**src/rtl/speed_decode.sv**
```systemverilog
// speed_decode
//   Measures the rising-edge-to-rising-edge period of an asynchronous speed
//   pulse train, rejects glitches shorter than MIN_PERIOD, flags boosted
//   rates (period < BOOST_THRESH) and declares a stall after TIMEOUT cycles
//   without an accepted rise.
//
//   Ports
//     clk           system clock, all state changes on its rising edge
//     rst_n         asynchronous active-low reset
//     speed_in      asynchronous speed pulse train
//     period_out    last accepted period in cycles (0 when stalled)
//     period_strobe one-cycle pulse when period_out updates
//     period_valid  period_out holds a live measurement
//     boost         live period is below BOOST_THRESH
//     stalled       no pulse train present (state IDLE)
//
//   Legal parameters: MIN_PERIOD >= 2, MIN_PERIOD < TIMEOUT < 2**PERIOD_W.
//
//   state | meaning
//   ------+----------------------------------------------------------
//   IDLE  | no pulse train; cnt held at 0; first rise only arms
//   ARMED | one rise seen, counting towards the first full period
//   RUN   | at least one period accepted; period_out is live

module speed_decode #(
    parameter int PERIOD_W     = 16,
    parameter int TIMEOUT      = 50000,
    parameter int MIN_PERIOD   = 4,
    parameter int BOOST_THRESH = 1000
) (
    input  logic                clk,
    input  logic                rst_n,
    input  logic                speed_in,
    output logic [PERIOD_W-1:0] period_out,
    output logic                period_strobe,
    output logic                period_valid,
    output logic                boost,
    output logic                stalled
);

    typedef enum logic [1:0] {
        IDLE  = 2'd0,
        ARMED = 2'd1,
        RUN   = 2'd2
    } state_t;

    localparam logic [PERIOD_W-1:0] MIN_P   = PERIOD_W'(MIN_PERIOD);
    localparam logic [PERIOD_W-1:0] BOOST_P = PERIOD_W'(BOOST_THRESH);
    localparam logic [PERIOD_W-1:0] TO_LAST = PERIOD_W'(TIMEOUT - 1);

    state_t              r_state;
    logic [PERIOD_W-1:0] r_cnt;
    logic                r_sync1;
    logic                r_sync2;
    logic                r_sync3;
    logic                r_primed;
    logic                r_seen_low;
    logic [PERIOD_W-1:0] r_period;
    logic                r_strobe;
    logic                r_valid;
    logic                r_boost;

    logic                w_rise;
    logic [PERIOD_W-1:0] w_cnt_inc;
    logic                w_accept;
    logic                w_timeout;

    // The synchronizer resets to 0, so a line already high at release would
    // look like a rise. r_seen_low only opens the detector once a genuine
    // low sample (taken after reset, hence r_primed) has been observed.
    assign w_rise    = r_sync2 & ~r_sync3 & r_seen_low;
    // cnt never exceeds TIMEOUT-1 < 2**PERIOD_W, so the increment cannot wrap.
    assign w_cnt_inc = r_cnt + PERIOD_W'(1);
    assign w_accept  = w_rise && (w_cnt_inc >= MIN_P);
    assign w_timeout = (r_cnt == TO_LAST);

    always_ff @(posedge clk or negedge rst_n) begin
        if (!rst_n) begin
            r_state    <= IDLE;
            r_cnt      <= '0;
            r_sync1    <= 1'b0;
            r_sync2    <= 1'b0;
            r_sync3    <= 1'b0;
            r_primed   <= 1'b0;
            r_seen_low <= 1'b0;
            r_period   <= '0;
            r_strobe   <= 1'b0;
            r_valid    <= 1'b0;
            r_boost    <= 1'b0;
        end else begin
            r_sync1  <= speed_in;
            r_sync2  <= r_sync1;
            r_sync3  <= r_sync2;
            r_primed <= 1'b1;
            if (r_primed && !r_sync1) begin
                r_seen_low <= 1'b1;
            end
            r_strobe <= 1'b0;

            case (r_state)
                IDLE: begin
                    r_cnt <= '0;
                    if (w_rise) begin
                        r_state <= ARMED;
                    end
                end
                ARMED, RUN: begin
                    // An accepted rise wins over a timeout in the same cycle.
                    if (w_accept) begin
                        r_state  <= RUN;
                        r_cnt    <= '0;
                        r_period <= w_cnt_inc;
                        r_strobe <= 1'b1;
                        r_valid  <= 1'b1;
                        r_boost  <= (w_cnt_inc < BOOST_P);
                    end else if (w_timeout) begin
                        r_state  <= IDLE;
                        r_cnt    <= '0;
                        r_period <= '0;
                        r_valid  <= 1'b0;
                        r_boost  <= 1'b0;
                    end else begin
                        r_cnt <= w_cnt_inc;
                    end
                end
                default: begin
                    r_state <= IDLE;
                    r_cnt   <= '0;
                end
            endcase
        end
    end

    assign period_out    = r_period;
    assign period_strobe = r_strobe;
    assign period_valid  = r_valid;
    assign boost         = r_boost;
    assign stalled       = (r_state == IDLE);

endmodule

```
**config.mk**
```make
export PLATFORM = ihp-sg13g2
export DESIGN_NAME = speed_decode
export DESIGN_NICKNAME = d
export VERILOG_FILES = /design/src/rtl/speed_decode.sv
export SDC_FILE = /design/constraint.sdc
export NUM_CORES = 1
export LEC_CHECK = 0
export BUFFER_PORTS_ARGS = -buffer_cell sg13g2_buf_1
export CAP_MARGIN = 20
export CORE_ASPECT_RATIO = 1.5
export CORE_MARGIN = 24
export CORE_UTILIZATION = 45
export CTS_CLUSTER_SIZE = 5
export DETAILED_ROUTE_END_ITERATION = 10
export PLACE_DENSITY_LB_ADDON = 0.15
export SLEW_MARGIN = 20
export SYNTH_ARGS = -nofsm -noshare
export SYNTH_HDL_FRONTEND = slang
export SYNTH_SLANG_ARGS = --single-unit
```
**constraint.sdc**
```tcl
create_clock -name clk -period 2 [get_ports clk]
set_input_delay 0.4 -clock clk [delete_from_list [all_inputs] [get_ports clk]]
set_output_delay 0.4 -clock clk [all_outputs]
set_load 0.02 [all_outputs]
```
==> flow_metrics.py, run 1 <==
metrics = {
    "sta": {
        "fmax_mhz": 552,
        "finalMaxSlewViolations": 0,
        "period_needed_ns": 1.81,
        "slew_headroom_pct": 87.0,
        "setup_tns_ns": 0,
        "worst_slew_pin_slew_ns": 0.325,
        "hold_violations": 0,
        "finalSetupViolCount": 0,
        "fin_crit_sh_pct": 90.6,
        "fin_skew_ns": 0.00302,
        "rsz0062_at_grt": "no",
        "drv_fanout": 0,
    },
    "detailed_routing": {
        "wl_metal4_um": 264,
        "vias_per_cell": 6.22,
        "antenna_left": 0,
        "vias": 1443,
        "wl_metal3_mm": 2.44,
        "drt-initial-drc-count": 78,
        "wirelength_mm": 5.90,
        "metal2Wirelength_mm": 3.19,
        "first_pass_iters": 4,
        "wl_per_cell_um": 25.4,
        "drc_errors": 0,
    },
    "place": {
        "hpwl_mm": 4.60,
        "port_buffers": 22,
        "gp_congestion": 0.469,
    },
    "yosys": {
        "synth_area_mm2": 0.00360,
        "ys_warn_count": 1,
        "synth_area_per_cell_um2": 19.2,
        "synthMuxAreaShare_pct": 0.505,
        "synth_xor_area_share_pct": 6.46,
        "yosys.area_share.simple_pct": 22.8,
        "synth_compound_area_share_pct": 9.59,
        "seq_area_frac_synth_pct": 57.2,
        "synth_top_cell_area_share_pct": 57.2,
        "synth_cell_types": 34,
        "ys_ff_latch": 42,
        "synth.top_cells.by_count": "dfrbpq_1, nor2_1, a21o_1, nor2_2",
        "synth_ff_type": "dfrbpq_1",
        "syn_inst": 187,
        "synth_most_common_cell": "dfrbpq_1",
        "synth_comb_area_leader": "simple AND/OR/NAND/NOR gates",
        "yosysTopAreaCell": "dfrbpq_1",
        "synthTopCellsByArea": "dfrbpq_1, a21o_1, nor2_1",
        "syn_nets": 190,
    },
    "power_and_ir_drop": {
        "leakage_nw": 250,
        "irDropWorstVdd_v": 0.00364,
        "power_density_mw_per_mm2": 512,
        "finalPower_mw": 2.02,
    },
    "clock_network": {
        "cts.path.max_buffers": 2,
        "cts_made_buffers": 9,
        "cts_tree": "done",
        "htreeDepth": 3,
        "clk_latency_ns": 0.22,
        "cts_resized": 0,
        "postCtsSetupRepairBufs": 0,
        "cts_sinks": 42,
        "holdBufCountCts": 0,
        "clockRootBuffer": "buf_4",
        "clkTransAtPathRegs_ns": 0.04,
    },
    "cells_and_area": {
        "nNetsFinal": 231,
        "utilization_pct": 51.2,
        "antenna_cells": 0,
        "multiInputGateArea_mm2": 0.00142,
        "fillers": 451,
        "areaGrowthSynthToFinish_pct": 9.84,
        "drive_above_1_share_pct": 10.3,
        "seq_area_mm2": 0.00206,
    },
    "die": {
        "start_util_pct": 46.6,
        "io_pins": 23,
        "fp.dieArea_mm2": 0.0191,
        "taps": 0,
        "core_area_mm2": 0.00772,
        "rows": 28,
        "die_w_um": 121,
        "die_h_um": 157,
    },
    "worst_setup_path": {
        "crit_type": "reg -> reg",
        "crit_path_end_kind": "flip-flop",
        "cp.arrival_ns": 1.92,
        "critPathTopFamily": "simple AND/OR/NAND/NOR gates",
        "crit_fanout": 8,
        "crit_slowest_cell": "nor4_2",
        "path_cells": "nand4_1 -> nor4_2 -> nor3_1 -> or3_1 -> or2_2 -> buf_1 -> nor2_2",
        "crit_required_ns": 2.10,
        "cp-start-kind": "flip-flop",
        "worst-path-buf-inv": 1,
        "slowest_delay_ns": 0.36,
    },
    "global_routing": {
        "grt_pass1_wl_mm": 9.60,
        "grt_pass1_vias": 1470,
        "antenna_found_initial": 0,
        "overflow": 0,
        "grt_max_degree": 9,
        "grt_usage_pct": 4.83,
    },
    "min_path": {
        "min_path_type": "reg -> reg",
    },
    "flow_run": {
        "maxCapViolations": 0,
    },
    "outcome": {
        "outcome": "finished, final reports clean",
    },
}
==> cells in the final DEF (no fill, tap or decap) <==
| master | instances |
|---|---|
| nor4_2 | 1 |
| mux2_1 | 1 |
| nand2b_1 | 1 |
| a221oi_1 | 3 |
| and2_1 | 1 |
| or2_2 | 2 |
| o21ai_1 | 7 |
| or2_1 | 1 |
| and4_1 | 2 |
| nor2_1 | 21 |
| buf_4 | 9 |
| nand3b_1 | 7 |
| a21oi_1 | 4 |
| a22oi_1 | 1 |
| nor2b_1 | 2 |
| nor3_1 | 8 |
| buf_2 | 1 |
| nor3_2 | 1 |
| or4_1 | 2 |
| xnor2_1 | 8 |
| xor2_1 | 8 |
| nor2_2 | 10 |
| a21o_1 | 15 |
| nand2_1 | 8 |
| or3_1 | 2 |
| tiehi | 1 |
| buf_1 | 35 |
| nand4_1 | 6 |
| nand3_1 | 3 |
| nor4_1 | 3 |
| inv_1 | 14 |
| dfrbpq_1 | 42 |
| and3_1 | 2 |
==> flip-flops by register name, indices dropped and copies added, names as in the netlist <==
signal         count
period_out        16
r_cnt             16
r_state            2
boost              1
period_strobe      1
period_valid       1
r_primed           1
r_seen_low         1
r_sync1            1
r_sync2            1
r_sync3            1
==> cell families after synthesis <==
family,Yosys count
simple gates,83
flops,42
compound gates,30
xor+xnor,16
buf+inv,14
mux,1
other cells,1
==> report_power, final <==
part	internal [mW]	total, mW	switching, mW
Clock	0.174	0.360	0.186
Sequential	1.27	1.32	0.0529
Combinational	0.122	0.342	0.220
Total	1.56	2.02	0.459
==> worst register-to-register path, stage by stage, from the launching register on <==
cell and delay, ns:
dfrbpq_1 0.25, nand4_1 0.28, nor4_2 0.36, nor3_1 0.10, or3_1 0.23, or2_2 0.24
buf_1 0.16, nor2_2 0.07
==> layer usage <==
layer,GRT usage [%],share of wire [%],vias to the layer above
Metal3,7.16,41,27
Metal1,-,-,771
Metal5,0,0.085,-
Metal4,0,4.5,2
Metal2,12.8,54,643
==> final timing paths <==
| kind | from | end | slack, ns | depth (start not counted) |
|---|---|---|---|---|
| worst max-delay path | r_cnt[0]$_DFF_PN0_ | r_cnt[10]$_DFF_PN0_ | 0.19 | 7 |
| worst min-delay path | r_sync1$_DFF_PN0_ | r_sync2$_DFF_PN0_ | 0.21 | 0 |
| worst max register to register | r_cnt[0]$_DFF_PN0_ | r_cnt[10]$_DFF_PN0_ | 0.19 | 7 |
| worst min register to register | r_sync1$_DFF_PN0_ | r_sync2$_DFF_PN0_ | 0.21 | 0 |
| max in group asynchronous | rst_n | period_out[3]$_DFFE_PN0P_ | 1.06 | 3 |
| min in group asynchronous | rst_n | r_state[0]$_DFFE_PN0P_ | 0.50 | 1 |
==> area by class of cell <==
type / instances / share of cell area, %
clock buffer: 9 / 3.31
multi-input combinational: 130 / 35.8
timing repair buffer: 36 / 6.66
inverter: 8 / 1.10
tie: 1 / 0.184
sequential: 42 / 52.1
clock inverter: 6 / 0.827
==> per-stage QoR <==
| stage | std cells | area [µm²] | worst slack (ns) | hold WS [ns] |
|---|---|---|---|---|
| 2_1_floorplan | 187 | 3600 | 0.549 | 0.193 |
| 3_3_place_gp | 217 | 3790 | 0.256 | 0.196 |
| 3_5_place_dp | 217 | 3790 | 0.191 | 0.196 |
| 4_1_cts | 232 | 3950 | 0.178 | 0.209 |
| 5_1_grt | 232 | 3950 | 0.0390 | 0.212 |
| 6_report | 232 | 3950 | 0.188 | 0.208 |
Note: power is estimated with default switching activity, not from simulation.
==> run 2, diff against run 1 <==
--- a/config.mk
+++ b/config.mk
@@ -12,7 +12,9 @@
 export CORE_UTILIZATION = 45
 export CTS_CLUSTER_SIZE = 5
 export DETAILED_ROUTE_END_ITERATION = 10
+export MAX_ROUTING_LAYER = Metal4
 export PLACE_DENSITY_LB_ADDON = 0.15
+export SKIP_CTS_REPAIR_TIMING = 1
 export SLEW_MARGIN = 20
 export SYNTH_ARGS = -nofsm -noshare
 export SYNTH_HDL_FRONTEND = slang
==> run 2 against run 1 <==
  * Non-clock buffer count did not move
  * Clock skew rose by 0.00056 ns
  * Largest cell class unchanged
  * Clock-buffer cell count did not move
  * Sequential share of layout area did not move
  * First-iteration DRC count rose by 24%
  * Design area did not move
  * Final cell count did not move
  * Hold slack barely moved
  * Highest routed layer is now Metal4
==> flow_metrics.py, run 2 (same netlist as run 1, synthesis figures left out) <==
metrics = {
    "detailed_routing": {
        "first_pass_iters": 4,
        "drc_errors": 0,
        "wirelength_mm": 5.95,
        "antenna_left": 0,
        "vias_per_cell": 6.27,
        "wl_per_cell_um": 25.6,
        "drt-initial-drc-count": 97,
        "vias": 1455,
    },
    "clock_network": {
        "clockRootBuffer": "buf_4",
        "htreeDepth": 3,
        "cts_made_buffers": 9,
        "cts_sinks": 42,
        "clkTransAtPathRegs_ns": 0.04,
        "clk_latency_ns": 0.23,
        "cts_tree": "done",
        "cts.path.max_buffers": 2,
    },
    "place": {
        "hpwl_mm": 4.60,
        "port_buffers": 22,
        "gp_congestion": 0.574,
        "placed_area_mm2": 0.00379,
    },
    "sta": {
        "finalSetupViolCount": 0,
        "slew_headroom_pct": 87.4,
        "finalMaxSlewViolations": 0,
        "hold_violations": 0,
        "setup_tns_ns": 0,
        "period_needed_ns": 1.82,
        "fin_skew_ns": 0.00359,
        "drv_fanout": 0,
        "worst_slew_pin_slew_ns": 0.316,
        "fmax_mhz": 550,
        "fin_crit_sh_pct": 90.9,
        "rsz0062_at_grt": "no",
    },
    "cells_and_area": {
        "utilization_pct": 51.2,
        "mostFrequentLayoutCell": "dfrbpq_1",
        "fillers": 451,
        "fin_area_mm2": 0.00395,
        "nNetsFinal": 231,
        "areaGrowthSynthToFinish_pct": 9.84,
        "drive_above_1_share_pct": 10.3,
        "layout_common_cells": "dfrbpq_1, buf_1, nor2_1, a21o_1, inv_1",
        "antenna_cells": 0,
    },
    "die": {
        "start_util_pct": 46.6,
        "io_pins": 23,
        "fp.dieArea_mm2": 0.0191,
        "die_w_um": 121,
        "core_area_mm2": 0.00772,
        "rows": 28,
        "taps": 0,
        "die_h_um": 157,
    },
    "power_and_ir_drop": {
        "power_frac_seq_pct": 65.2,
        "leakage_nw": 250,
        "comb_power_share_pct": 17.0,
        "p_int_mw": 1.56,
        "swShare_pct": 22.8,
        "clockPowerShare_pct": 17.9,
        "irDropWorstVdd_v": 0.00365,
        "power_density_mw_per_mm2": 513,
        "p_sw_mw": 0.463,
    },
    "flow_run": {
        "maxCapViolations": 0,
    },
    "global_routing": {
        "grt_pass1_vias": 1479,
        "antenna_found_initial": 0,
        "grt_pass1_wl_mm": 9.65,
        "grt_usage_pct": 6.73,
        "overflow": 0,
        "grt_max_degree": 9,
    },
    "min_path": {
        "min_path_type": "reg -> reg",
    },
    "worst_setup_path": {
        "cp.arrival_ns": 1.92,
        "cp-start-kind": "flip-flop",
        "crit_type": "reg -> reg",
        "crit_path_end_kind": "flip-flop",
        "crit_required_ns": 2.10,
        "crit_fanout": 8,
    },
    "outcome": {
        "outcome": "finished, final reports clean",
    },
}
==> run 2: cell counts in the layout (fill, tap and decap cells not counted) <==
No cell type changed its count.
==> run 2: power groups by stage <==
| stage | Clock [mW] | Sequential, mW | Combinational (mW) |
|---|---|---|---|
| finish | 0.362 | 1.32 | 0.344 |
| global route | 0.412 | 1.33 | 0.390 |
| CTS | 0.378 | 1.32 | 0.352 |
| detailed placement | 0 | 1.34 | 0.351 |
| global placement | 0 | 1.33 | 0.346 |
| floorplan | 0 | 1.35 | 0.247 |
==> run 2: per-layer routing <==
layer,track usage [%],wire length (µm),vias to the layer above
Metal4,0,237,0
Metal5,-,0,-
Metal1,-,-,769
Metal3,7.14,2500,25
Metal2,12.9,3210,661
==> run 2: final timing paths <==
kind / from / end / slack (ns) / depth (start not counted)
max in group asynchronous: rst_n / period_out[3]$_DFFE_PN0P_ / 1.07 / 3
max reg2reg: r_cnt[0]$_DFF_PN0_ / r_cnt[10]$_DFF_PN0_ / 0.18 / 7
min: r_sync1$_DFF_PN0_ / r_sync2$_DFF_PN0_ / 0.21 / 0
max: r_cnt[0]$_DFF_PN0_ / r_cnt[10]$_DFF_PN0_ / 0.18 / 7
min reg2reg: r_sync1$_DFF_PN0_ / r_sync2$_DFF_PN0_ / 0.21 / 0
min in group asynchronous: rst_n / r_state[0]$_DFFE_PN0P_ / 0.50 / 1
==> run 2: cell type report <==
class | count | area (µm²) | share of cell area, %
clock buffers | 9 | 131 | 3.31
clock inverters | 6 | 32.7 | 0.827
inverters | 8 | 43.5 | 1.10
multi-input cells | 130 | 1420 | 35.8
flip-flops and latches | 42 | 2060 | 52.1
tie cells | 1 | 7.26 | 0.184
repair buffers | 36 | 263 | 6.66
==> run 2: critical path, stage by stage, from the launching register on <==
cell,delay (ns)
dfrbpq_1,0.25
nand4_1,0.29
nor4_2,0.35
nor3_1,0.10
or3_1,0.23
or2_2,0.25
buf_1,0.16
nor2_2,0.07
==> run 2: stage by stage <==
step	setup slack, ns	instances	hold slack, ns	power [mW]
final	0.182	232	0.209	2.03
after global routing	0.0403	232	0.212	2.13
after CTS	0.178	232	0.209	2.05
after detailed placement	0.191	217	0.196	1.69
after global placement	0.256	217	0.196	1.68
after floorplan	0.549	187	0.193	1.60
==> run 3, diff against run 2 <==
--- a/config.mk
+++ b/config.mk
@@ -14,6 +14,7 @@
 export DETAILED_ROUTE_END_ITERATION = 10
 export MAX_ROUTING_LAYER = Metal4
 export PLACE_DENSITY_LB_ADDON = 0.15
+export REMOVE_ABC_BUFFERS = 1
 export SKIP_CTS_REPAIR_TIMING = 1
 export SLEW_MARGIN = 20
 export SYNTH_ARGS = -nofsm -noshare
==> constraint.sdc (replaced) <==
create_clock -name clk -period 1.5 [get_ports clk]
set_input_delay 0.3 -clock clk [delete_from_list [all_inputs] [get_ports clk]]
set_output_delay 0.3 -clock clk [all_outputs]
set_load 0.02 [all_outputs]
==> run 3 against run 2 <==
  * Hold slack got worse by 0.063 ns
  * Clock-buffer cell count stayed put
  * Via count increased by 9.0%
  * Die area is the same
  * Total power grew 39%
  * Largest power group unchanged
  * Register-to-register slack worse by 0.10 ns
  * Clock power is 35% higher
  * Critical endpoint is now period_out[9]$_DFFE_PN0P_
  * Design area up 6.5%
  * First-iteration DRC count down 19%
  * Critical path depth increased by 2
  * Clock skew up 0.0017 ns
==> flow_metrics.py, run 3 (same netlist as run 1, synthesis figures left out) <==
metrics = {
    "die": {
        "fp.dieArea_mm2": 0.0191,
        "die_w_um": 121,
        "core_area_mm2": 0.00772,
        "start_util_pct": 46.6,
        "rows": 28,
        "die_h_um": 157,
        "io_pins": 23,
        "taps": 0,
    },
    "sta": {
        "drv_fanout": 0,
        "setup_tns_ns": 0,
        "fin_crit_sh_pct": 94.8,
        "fin_skew_ns": 0.00532,
        "fmax_mhz": 703,
        "hold_violations": 0,
        "period_needed_ns": 1.42,
        "worst_slew_pin_slew_ns": 0.216,
        "slew_headroom_pct": 91.4,
        "finalMaxSlewViolations": 0,
        "rsz0062_at_grt": "yes",
        "holdWs_ns": 0.146,
        "finalSetupViolCount": 0,
    },
    "worst_setup_path": {
        "critPathTopFamily": "simple AND/OR/NAND/NOR gates",
        "crit_fanout": 4,
        "path_cells": "and4_2 -> nand4_1 -> buf_2 -> a22oi_1 -> a221oi_1 -> buf_2 -> buf_1 -> nor2_1 -> a21o_1",
        "ff2ff_setup_slack_ns": 0.08,
        "rr_worst_depth": 9,
        "crit_top_cell": "buf_2",
        "r2r_start": "r_cnt[1]$_DFF_PN0_",
        "reg2reg_to": "period_out[9]$_DFFE_PN0P_",
        "crit_slowest_cell": "and4_2",
        "crit_required_ns": 1.62,
        "slowest_delay_ns": 0.22,
        "cp-start-kind": "flip-flop",
        "crit_path_end_kind": "flip-flop",
        "worst-path-buf-inv": 3,
        "crit_type": "reg -> reg",
        "cp.arrival_ns": 1.54,
    },
    "detailed_routing": {
        "vias_per_cell": 6.27,
        "drc_errors": 0,
        "first_pass_iters": 4,
        "drt-initial-drc-count": 79,
        "antenna_left": 0,
        "wl_per_cell_um": 25.4,
        "wirelength_mm": 6.44,
        "vias": 1586,
    },
    "cells_and_area": {
        "areaGrowthSynthToFinish_pct": 17.0,
        "layout_common_cells": "buf_1, dfrbpq_1, nor2_1, a21o_1, inv_1",
        "antenna_cells": 0,
        "nNetsFinal": 252,
        "mostFrequentLayoutCell": "buf_1",
        "fin_area_mm2": 0.00421,
        "drive_above_1_share_pct": 19.4,
        "fillers": 443,
        "fin_cells": 253,
    },
    "place": {
        "hpwl_mm": 4.96,
        "port_buffers": 22,
        "placed_area_mm2": 0.00392,
        "dp.cells": 231,
        "gp_congestion": 0.587,
    },
    "clock_network": {
        "clkTransAtPathRegs_ns": 0.05,
        "clockRootBuffer": "buf_4",
        "cts.path.max_buffers": 2,
        "cts_made_buffers": 9,
        "htreeDepth": 3,
        "cts_tree": "done",
        "cts_sinks": 42,
        "clk_latency_ns": 0.23,
    },
    "power_and_ir_drop": {
        "power_density_mw_per_mm2": 670,
        "irDropWorstVdd_v": 0.00616,
        "leakage_nw": 237,
        "finalPower_mw": 2.82,
    },
    "global_routing": {
        "grt_usage_pct": 7.03,
        "overflow": 0,
        "grt_pass1_vias": 1690,
        "grt_max_degree": 9,
        "antenna_found_initial": 0,
        "grt_pass1_wl_mm": 10.4,
    },
    "flow_run": {
        "maxCapViolations": 0,
    },
    "min_path": {
        "min_path_type": "in -> reg",
        "min_to": "r_sync1$_DFF_PN0_",
        "holdCritStartpoint": "speed_in",
        "whs_path_depth": 1,
    },
    "outcome": {
        "outcome": "finished, final reports clean",
    },
}
[run 3: changes by cell type in the layout (fill, tap and decap cells not counted)]
cell,previous run,this run
buf_8,0,2
nor2_2,10,13
and4_1,2,1
nor2_1,21,18
buf_1,35,42
dfrbpq_1,42,36
and4_2,0,1
buf_2,1,10
buf_4,9,12
nor4_1,3,2
dfrbpq_2,0,6
nor4_2,1,2
[run 3: cell type report]
cell class                      count  area (µm²)  area share [%]
Sequential cell                    42        2070            49.2
Clock buffer                        9         131            3.10
Timing Repair Buffer               57         486            11.6
Tie cell                            1        7.26           0.172
Inverter                            8        43.5            1.03
Multi-Input combinational cell    130        1440            34.2
Clock inverter                      6        32.7           0.776
[run 3: layer usage]
metal / GRT usage [%] / up-vias / part of all wire (%) / routed length (µm)
Metal4: 0.500 / 0 / 8.1 / 520
Metal5: - / - / 0 / 0
Metal1: - / 810 / - / -
Metal2: 13.7 / 716 / 52 / 3370
Metal3: 6.89 / 60 / 40 / 2550
[run 3: how the worst max path moves through the flow]
stage,startpoint,cells after the start,end,slack (ns)
after floorplan,r_cnt[0]$_DFF_PN0_,5,period_out[4]$_DFFE_PN0P_,-0.39
after global placement,r_cnt[2]$_DFF_PN0_,8,period_out[11]$_DFFE_PN0P_,0.07
after detailed placement,r_cnt[2]$_DFF_PN0_,8,period_out[7]$_DFFE_PN0P_,-0.04
after CTS,r_cnt[2]$_DFF_PN0_,8,period_out[7]$_DFFE_PN0P_,-0.08
after global routing,r_cnt[1]$_DFF_PN0_,9,period_out[7]$_DFFE_PN0P_,-0.03
final,r_cnt[1]$_DFF_PN0_,9,period_out[9]$_DFFE_PN0P_,0.08
[run 3: worst reg2reg max path, stage delays in order, from the launching register on]
cell and delay, ns:
dfrbpq_2 0.21, and4_2 0.22, nand4_1 0.14, buf_2 0.12, a22oi_1 0.12, a221oi_1 0.11
buf_2 0.13, buf_1 0.11, nor2_1 0.08, a21o_1 0.08
[run 3: where the power goes]
group | internal, mW | total [mW] | switching, mW
Sequential | 1.69 | 1.75 | 0.0568
Combinational | 0.235 | 0.581 | 0.346
Clock | 0.232 | 0.489 | 0.257
Total | 2.16 | 2.82 | 0.660
[run 3: stage by stage]
stage               worst slack (ns)  utilization [%]
detailed placement           -0.0442             50.7
finish                        0.0782             54.5
floorplan                     -0.386                -
global placement              0.0691             50.7
global route                 -0.0334             54.5
CTS                          -0.0761             52.8
